--- src/rtl/dip_psum_collector.sv ---
// Collects psum rows from the last DiP array row, sums NUM_TILES K-passes into an
// N x N buffer with saturation, then drains the result row by row over valid/ready.
module dip_psum_collector #(
    parameter int N         = 4,
    parameter int PSUM_W    = 24,
    parameter int ACC_W     = 32,
    parameter int NUM_TILES = 2
) (
    input  logic                  clk,
    input  logic                  rst_n,
    input  logic                  in_valid,
    input  logic [N*PSUM_W-1:0]   in_row,
    output logic                  in_ready,
    output logic                  out_valid,
    input  logic                  out_ready,
    output logic [N*ACC_W-1:0]    out_row,
    output logic                  out_last,
    output logic                  overflow,
    output logic                  busy
);

    localparam int CNT_W  = (N > 1) ? $clog2(N) : 1;
    localparam int TILE_W = (NUM_TILES > 1) ? $clog2(NUM_TILES) : 1;

    localparam logic signed [ACC_W-1:0] ACC_MAX = {1'b0, {(ACC_W-1){1'b1}}};
    localparam logic signed [ACC_W-1:0] ACC_MIN = {1'b1, {(ACC_W-1){1'b0}}};

    typedef enum logic {ACCUM, DRAIN} state_t;

    state_t                   state_q, state_d;
    logic [CNT_W-1:0]         row_cnt_q, row_cnt_d;
    logic [CNT_W-1:0]         drain_cnt_q, drain_cnt_d;
    logic [TILE_W-1:0]        tile_cnt_q, tile_cnt_d;
    logic                     sat_q, sat_d;
    logic signed [ACC_W-1:0]  acc_q [N][N];
    logic signed [ACC_W-1:0]  acc_d [N][N];
    logic signed [ACC_W-1:0]  lane_ext [N];
    logic signed [ACC_W:0]    sum_w [N];

    function automatic logic signed [ACC_W-1:0] sext(input logic signed [PSUM_W-1:0] v);
        return ACC_W'(v);
    endfunction

    function automatic logic signed [ACC_W:0] add_wide(input logic signed [ACC_W-1:0] a,
                                                      input logic signed [ACC_W-1:0] b);
        return {a[ACC_W-1], a} + {b[ACC_W-1], b};
    endfunction

    // The extra sum bit disagreeing with the ACC_W sign bit means the sum left range.
    function automatic logic clamps(input logic signed [ACC_W:0] s);
        return s[ACC_W] != s[ACC_W-1];
    endfunction

    function automatic logic signed [ACC_W-1:0] sat(input logic signed [ACC_W:0] s);
        if (!clamps(s)) begin
            return s[ACC_W-1:0];
        end else if (s[ACC_W]) begin
            return ACC_MIN;
        end else begin
            return ACC_MAX;
        end
    endfunction

    always_comb begin
        for (int k = 0; k < N; k++) begin
            lane_ext[k] = sext(in_row[k*PSUM_W +: PSUM_W]);
            sum_w[k]    = add_wide(acc_q[row_cnt_q][k], lane_ext[k]);
        end
    end

    always_comb begin
        state_d     = state_q;
        row_cnt_d   = row_cnt_q;
        drain_cnt_d = drain_cnt_q;
        tile_cnt_d  = tile_cnt_q;
        sat_d       = sat_q;
        acc_d       = acc_q;
        in_ready    = 1'b0;
        out_valid   = 1'b0;
        out_last    = 1'b0;
        out_row     = '0;

        case (state_q)
            ACCUM: begin
                in_ready = 1'b1;
                if (in_valid) begin
                    for (int k = 0; k < N; k++) begin
                        if (tile_cnt_q == '0) begin
                            acc_d[row_cnt_q][k] = lane_ext[k];
                        end else begin
                            acc_d[row_cnt_q][k] = sat(sum_w[k]);
                            if (clamps(sum_w[k])) begin
                                sat_d = 1'b1;
                            end
                        end
                    end
                    if (row_cnt_q == CNT_W'(N-1)) begin
                        row_cnt_d = '0;
                        if (tile_cnt_q == TILE_W'(NUM_TILES-1)) begin
                            tile_cnt_d  = '0;
                            drain_cnt_d = '0;
                            state_d     = DRAIN;
                        end else begin
                            tile_cnt_d = tile_cnt_q + 1'b1;
                        end
                    end else begin
                        row_cnt_d = row_cnt_q + 1'b1;
                    end
                end
            end
            DRAIN: begin
                out_valid = 1'b1;
                out_last  = (drain_cnt_q == CNT_W'(N-1));
                for (int k = 0; k < N; k++) begin
                    out_row[k*ACC_W +: ACC_W] = acc_q[drain_cnt_q][k];
                end
                if (out_ready) begin
                    if (out_last) begin
                        state_d     = ACCUM;
                        drain_cnt_d = '0;
                        sat_d       = 1'b0;
                    end else begin
                        drain_cnt_d = drain_cnt_q + 1'b1;
                    end
                end
            end
            default: state_d = ACCUM;
        endcase
    end

    assign overflow = sat_q;
    assign busy     = (state_q == DRAIN) || (row_cnt_q != '0) || (tile_cnt_q != '0);

    always_ff @(posedge clk or negedge rst_n) begin
        if (!rst_n) begin
            state_q     <= ACCUM;
            row_cnt_q   <= '0;
            drain_cnt_q <= '0;
            tile_cnt_q  <= '0;
            sat_q       <= 1'b0;
            for (int r = 0; r < N; r++) begin
                for (int k = 0; k < N; k++) begin
                    acc_q[r][k] <= '0;
                end
            end
        end else begin
            state_q     <= state_d;
            row_cnt_q   <= row_cnt_d;
            drain_cnt_q <= drain_cnt_d;
            tile_cnt_q  <= tile_cnt_d;
            sat_q       <= sat_d;
            acc_q       <= acc_d;
        end
    end

endmodule

--- config.mk ---
export PLATFORM = ihp-sg13g2
export DESIGN_NAME = dip_psum_collector
export DESIGN_NICKNAME = d
export VERILOG_FILES = /design/src/rtl/dip_psum_collector.sv
export SDC_FILE = /design/constraint.sdc
export NUM_CORES = 2
export LEC_CHECK = 0
export ABC_AREA = 0
export ABC_CLOCK_PERIOD_IN_PS = 4150
export BUFFER_PORTS_ARGS = -buffer_cell sg13g2_buf_4
export CORE_ASPECT_RATIO = 0.5
export CORE_MARGIN = 20
export CORE_UTILIZATION = 65
export CTS_BUF_LIST = sg13g2_buf_4 sg13g2_buf_8
export DETAILED_ROUTE_END_ITERATION = 12
export HOLD_SLACK_MARGIN = 0.06
export PLACE_DENSITY = 0.84
export REMOVE_ABC_BUFFERS = 1
export SLEW_MARGIN = 10
export SYNTH_ARGS = -nofsm -noshare
export SYNTH_HDL_FRONTEND = slang
export SYNTH_SLANG_ARGS = --single-unit
--- constraint.sdc ---
create_clock -name clk -period 4.15 [get_ports clk]
set_input_delay 0.83 -clock clk [delete_from_list [all_inputs] [get_ports clk]]
set_output_delay 0.83 -clock clk [all_outputs]
set_load 0.05 [all_outputs]
Yosys cells after proc, flatten, opt, wreduce, memory -nomap -nowiden
Index checks and enable logic that the tools add are counted.
{"block": "op_classes", "n_addsub": 7, "n_reduce_logical": 8, "order_cmp": 3, "muxes": 82, "n_eq_ne": 11, "bitwise_logic": 3}
{"cell": "two-way mux 512 bit", "n": 10}
{"cell": "bitwise mux 512 bit", "n": 8}
{"cell": "demux 128 bit (select 2 bit)", "n": 4}
{"cell": "two-way mux 128 bit", "n": 6}
{"cell": "two-way mux 32 bit", "n": 21}
{"cell": "binary-select mux 128 bit (select 2 bit)", "n": 2}
{"cell": "adder 32 x 24 -> 33 bit", "n": 4}
{"cell": "two-way mux 96 bit", "n": 1}
{"cell": "two-way mux 64 bit", "n": 1}
{"cell": "two-way mux 1 bit", "n": 20}
{"cell": "two-way mux 2 bit", "n": 6}
{"cell": "!= test 2 bit (second input constant)", "n": 4}
{"cell": ">= comparator 3 bit (second input constant)", "n": 2}
{"cell": "NOT 2 -> 3 bit", "n": 2}
{"cell": "AND reduction 3 bit", "n": 2}
{"cell": "adder 2 x 1 -> 2 bit (second input constant)", "n": 2}
{"cell": "== test 2 bit (second input constant)", "n": 2}
{"cell": "!= test 1 bit", "n": 4}
{"cell": "one-hot mux 1 bit (2 select lines)", "n": 2}
{"cell": "one-hot mux 2 bit (2 select lines)", "n": 1}
{"cell": "AND reduction 4 bit", "n": 1}
{"cell": "less-than comparator 3 x 1 -> 1 bit (second input constant)", "n": 1}
{"cell": "logical OR 1 bit", "n": 2}
{"cell": "!= test 2 x 1 -> 1 bit (second input constant)", "n": 1}
{"cell": "5 further kinds", "n": 5}
{"block": "word_totals", "ff_bits": 519}

Logic depth before layout (Yosys ltp)
{"block": "logic_depth", "ltp_word": 24, "depth_mapped": 25, "ltp_nobuf": 14}

Worst setup path before layout
Ideal clock, no wire load.
{"block": "synth_path", "path_type": "input to register", "startpoint": "input in_row[26]", "endpoint": "register acc_q[210] in the netlist's numbering", "cell_stages": 22, "slack_ns": 1.163, "setup_time_ns": 0.118, "t_required_ns": 4.032, "path_buffers": 10, "t_arrival_ns": 2.870, "path_cell_list": "buf_1 or2_1 buf_2 nand4_1 nand3_1 a221oi_1 buf_1 a221oi_1 buf_2 o21ai_1 and4_1 buf_2 or4_1 buf_4 nand2_1 buf_4 nand2_1 buf_4 buf_4 a221oi_1 buf_2 mux2_1"}
{"block": "synth_via", "elab_chain_cells": 16}
{"element": "start, declared", "line_no": "12", "text": "input logic [N*PSUM_W-1:0] in_row,"}
{"element": "adder 32 x 24 -> 33 bit *", "line_no": "46", "text": "return {a[ACC_W-1], a} + {b[ACC_W-1], b};"}
{"element": "two-way mux 32 bit / != test 1 bit (equally long branches)", "line_no": "57, 51"}
{"element": "two-way mux 32 bit *", "line_no": "55", "text": "if (!clamps(s)) begin"}
{"element": "two-way mux 32 bit *", "line_no": "88", "text": "if (tile_cnt_q == '0) begin"}
{"element": "two-way mux 32 bit *", "line_no": "86", "text": "if (in_valid) begin"}
{"element": "two-way mux 32 bit *", "line_no": "83", "text": "case (state_q)"}
{"element": "bitwise mux 512 bit *", "line_no": "91", "text": "acc_d[row_cnt_q][k] = sat(sum_w[k]);"}
{"element": "two-way mux 512 bit *", "line_no": "88"}
{"element": "two-way mux 512 bit *", "line_no": "86"}
{"element": "two-way mux 512 bit *", "line_no": "83"}
{"element": "bitwise mux 512 bit (on tied branches)", "line_no": "89, 91"}
{"element": "two-way mux 512 bit *", "line_no": "88"}
{"element": "two-way mux 512 bit *", "line_no": "86"}
{"element": "two-way mux 512 bit *", "line_no": "83"}
{"element": "bitwise mux 512 bit (on tied branches)", "line_no": "89, 91"}
{"element": "two-way mux 512 bit *", "line_no": "88"}
{"element": "end signal, assigned by index", "line_no": "143", "text": "acc_q[r][k] <= '0;"}
{"element": "end signal, assigned", "line_no": "152", "text": "acc_q <= acc_d;"}
{"element": "end, declared", "line_no": "35", "text": "logic signed [ACC_W-1:0] acc_q [N][N];"}
Every way passes the cells marked *; elsewhere a longest branch is shown, timed or not. The select of a mux whose other input is x is not followed.
A chain may end at the register's enable or synchronous reset.

Final worst setup path
{"block": "layout_path", "startpoint": "register row_cnt_q[0]", "endpoint": "register acc_q[289] in the netlist's numbering"}
{"block": "layout_via", "elab_chain_cells": 24}
{"element": "start, declared", "line_no": "31", "text": "logic [CNT_W-1:0] row_cnt_q, row_cnt_d;"}
{"element": "start signal, assigned", "line_no": "148", "text": "row_cnt_q <= row_cnt_d;"}
{"element": "NOT 2 -> 3 bit (implied by the code) *", "line_no": "67, 89, 91"}
{"element": "binary-select mux 128 bit (select 2 bit)", "line_no": "67", "text": "sum_w[k] = add_wide(acc_q[row_cnt_q][k], lane_ext[k]);"}
{"element": "two-way mux 128 bit (implied by the code) (2 in a row)", "line_no": "67"}
{"element": "adder 32 x 24 -> 33 bit", "line_no": "46"}
{"element": "two-way mux 32 bit / != test 1 bit (equally long branches)", "line_no": "57, 51"}
{"element": "two-way mux 32 bit", "line_no": "55"}
{"element": "two-way mux 32 bit", "line_no": "88"}
{"element": "two-way mux 32 bit", "line_no": "86"}
{"element": "[7 not listed]"}
{"element": "two-way mux 512 bit", "line_no": "86"}
{"element": "two-way mux 512 bit", "line_no": "83"}
{"element": "bitwise mux 512 bit (on tied branches)", "line_no": "89, 91"}
{"element": "two-way mux 512 bit", "line_no": "88"}
{"element": "two-way mux 512 bit", "line_no": "86"}
{"element": "two-way mux 512 bit", "line_no": "83"}
{"element": "bitwise mux 512 bit (on tied branches)", "line_no": "89, 91"}
{"element": "two-way mux 512 bit *", "line_no": "88"}
Marks and branches as above.

==> implementation parameters <==
Parameter                              Value

Clock network
  Root Buffer    buf_8
  Cts bufs inserted    82
  Insertion delay of the later-clocked pin in the worst-skew pair    0.37 ns
  Hold Buf Count CTS    0
  TritonCTS clock tree    built
  Clk buf depth    3
  H-tree levels    4
  Sink count of the clock tree    just over 500
  Clk slew on worst S/H paths    0.04 ns

Floorplanning
  DIE WIDTH    ~500 µm
  Floorplan die area    134000 µm²
  DIE HEIGHT    about 270 µm
  Placement row count    59
  Tap cell instance count    0
  Number of I/O pins    about 230
  Initial core utilization    66.8%
  Core area    102000 µm²

Critical path
  Crit. End Element    register
  List of cells traversed by the critical path    buf_1, buf_2, buf_2, mux4_1, nor3_1, a22oi_1, a221oi_1, nor3_1, o21ai_1, and4_1, a21oi_1, a21o_1, nand2b_1, buf_2, buf_1, a21o_1, a22oi_1, o21ai_1
  Critical-path maximum fanout    8
  Worst endpoint required time    around 4.4 ns
  Setup Crit Path Kind    reg2reg
  Highest-delay cell along the critical path    buf_1
  Worst Path Arrival    4.10 ns
  Worst Setup Start Kind    register
  Worst path max stage delay    0.30 ns
  Combined buffer and inverter count along the critical path    5
  Most repeated library cell on the critical path    buf_2
  Crit path max-delay family    compound AO/OA/AOI/OAI gates

Logic synthesis
  Summed instance area of the synthesized netlist    between 60000 and 70000 µm²
  Mean cell area of the mapped netlist    16.1 µm²
  Total number of yosys warnings    1
  Count of unique library cells instantiated by Yosys    38
  Top cells by count, synth    o21ai_1 (608), nand2_1 (523), dfrbpq_1 (519), buf_1 (372), mux4_1 (254)
  Most area-hungry cell type in the Yosys netlist    dfrbpq_1
  Top-count cell post-synth    o21ai_1
  Dominant cells by area after synthesis    dfrbpq_1 (37%), mux4_1 (14%), o21ai_1 (8.1%)
  Post-synthesis sequential area ratio    37.3%
  Number of instances in the synthesized netlist    4232
  Synth Flop Type    dfrbpq_1
  Register bit total from synthesis    519
  Synth top area share    37.3%

STA
  Tcrit/Tclk final    between 90 and 100%
  Fmax achieved    258 MHz
  Post-Route Skew    0.0165 ns
  Transition at the pin with the smallest max-transition slack    just over 0.6 ns
  Post-route minimum period    3.88 ns
  Fin. max-slew vios    0
  Final hold violation count    0
  Setup TNS after final layout    0 ns
  Number of failing setup endpoints in the final timing report    0
  Pins over their fanout limit    1
  Worst Setup Slack, final    about 0.27 ns
  Unrepaired setup endpoints after global routing    false
  Max-Slew Margin vs Limit    75.7%

Outcome
  Outcome    complete, but fails checks
  Failing checks    max-fanout violations

Place
  Weighted congestion reported at the end of routability-driven placement    0.515
  HPWL after detailed placement    117 mm
  Number of port buffers    232
  Pre-CTS setup slack    between 0.1 and 0.15 ns

Drt
  Number of vias per cell after detailed routing    around 7.6
  Total number of vias    33500
  Mean routed wirelength per cell    34.1 µm
  Initial DRT Pass Iterations    5
  Total DRC errors in the routed layout    0
  Antenna-violating nets left    0
  Total Routed Length    151 mm
  Iteration-0 DRC count of the detailed router    2716

Global route
  Grt Metal4 use    0.630%
  First-pass GRT wire length    between 200 and 250 mm
  Final global-route overflow total    0
  Antenna violations before repair    0
  Aggregate global-route resource usage    14.0%
  Busiest metal layer after global routing    Metal2
  Metal3 routing resource usage after global routing    21.0%
  Number of global-route vias before repair    31900
  Largest net degree at the start of global routing    17
  GR Layer Usage Metal2    35.9%

Layout
  Number of diodes    0
  Fillcell total    4576
  Area of combinational cells with multiple inputs    35800 µm²
  Count of nets after finishing    4508
  Sequential cell area in the final layout    25400 µm²
  Ratio of cells with drive above 1 in the final layout    a little under a tenth
  Area growth from synthesis to layout    4.58%

Hold path
  Min-delay worst type    reg2reg

Flow run
  Max-cap violations    0

Power and ir drop
  Power Density    436 nW/µm²
  Tot Pwr    31.1 mW
  Leak Pwr    2410 nW
  Max rail drop VDD    between 9 and 10 mV
[layout by cell type, fill, tap and decap left out, types with 36 or more instances in the layout]
cell type and count:
a21o_1 85, a21oi_1 181, a221oi_1 45, a22oi_1 152, and2_1 177, buf_1 439, buf_4 236, buf_8 98
dfrbpq_1 519, inv_1 148, mux2_1 122, mux4_1 254, nand2_1 523, nand2b_1 80, nand3_1 93, nor2_1 231
nor3_1 77, o21ai_1 608, or2_1 46, xnor2_1 67, xor2_1 36
[power by group]
group          total, mW  internal, mW  switching, mW
logic               17.0          7.40           9.62
registers           11.0          9.85           1.11
clock network       3.08          1.72           1.36
total               31.1          19.0           12.1
[registers in the layout, summed over array words and instances (netlist names)]
signal	cells
acc_q	512
drain_cnt_q	2
row_cnt_q	2
overflow	1
state_q	1
tile_cnt_q	1
[metal layers]
metal / wire [µm] / part of all wire (%) / vias up
Metal1: - / - / 15800
Metal5: 567 / 0.38 / -
Metal3: 63200 / 42 / 1759
Metal4: 11100 / 7.3 / 56
Metal2: 76000 / 50 / 15900
[tightest hold or removal path, cell delays in order (launching register included)]
cell and delay (ns):
dfrbpq_1 0.19, nand2_1 0.04, o21ai_1 0.04
[layout make-up]
class | count | share of cell area [%]
multi-input cells | 2944 | 50.2
clock buffers | 97 | 3.21
inverters | 150 | 1.15
clock inverters | 1 | 0.00764
flip-flops and latches | 519 | 35.7
repair buffers | 711 | 9.75
[timing repair]
action	CTS	global route
endpoints found under the hold margin	0	0
resized for setup	0	2
setup endpoints to repair	0	116
setup buffers	0	2
[per-stage QoR]
| stage | std cells | hold slack [ns] | instance area [µm²] | utilization (%) |
|---|---|---|---|---|
| floorplan | 3613 | 0.272 | 62000 | - |
| detailed placement | 4322 | 0.288 | 69000 | 67.6 |
| finish | 4422 | 0.295 | 71300 | 69.9 |
| CTS | 4420 | 0.297 | 71200 | 69.8 |
| global placement | 4322 | 0.281 | 69000 | 67.6 |
| global route | 4422 | 0.307 | 71300 | 69.9 |
[cells by family (layout without fill, tap and decap cells)]
kind of cell | after synthesis | count (layout) | synth area share (%)
buf+inv | 769 | 959 | 10.2
xor+xnor | 103 | 103 | 2.19
simple gates | 1385 | 1385 | 17.2
mux | 376 | 376 | 17.4
flops | 519 | 519 | 37.3
compound gates | 1080 | 1080 | 15.7
[final timing paths]
path                       slack, ns    endpoint  depth (start not counted)         start
setup / recovery                0.27  acc_q[289]                         18  row_cnt_q[0]
hold / removal                  0.30  acc_q[182]                          2    acc_q[182]
setup reg to reg                0.27  acc_q[289]                         18  row_cnt_q[0]
hold reg to reg                 0.30  acc_q[182]                          2    acc_q[182]
max in group asynchronous       2.22   acc_q[42]                          6         rst_n
min in group asynchronous       0.90  acc_q[135]                          2         rst_n
No activity file was read; power rests on OpenSTA's default activity.
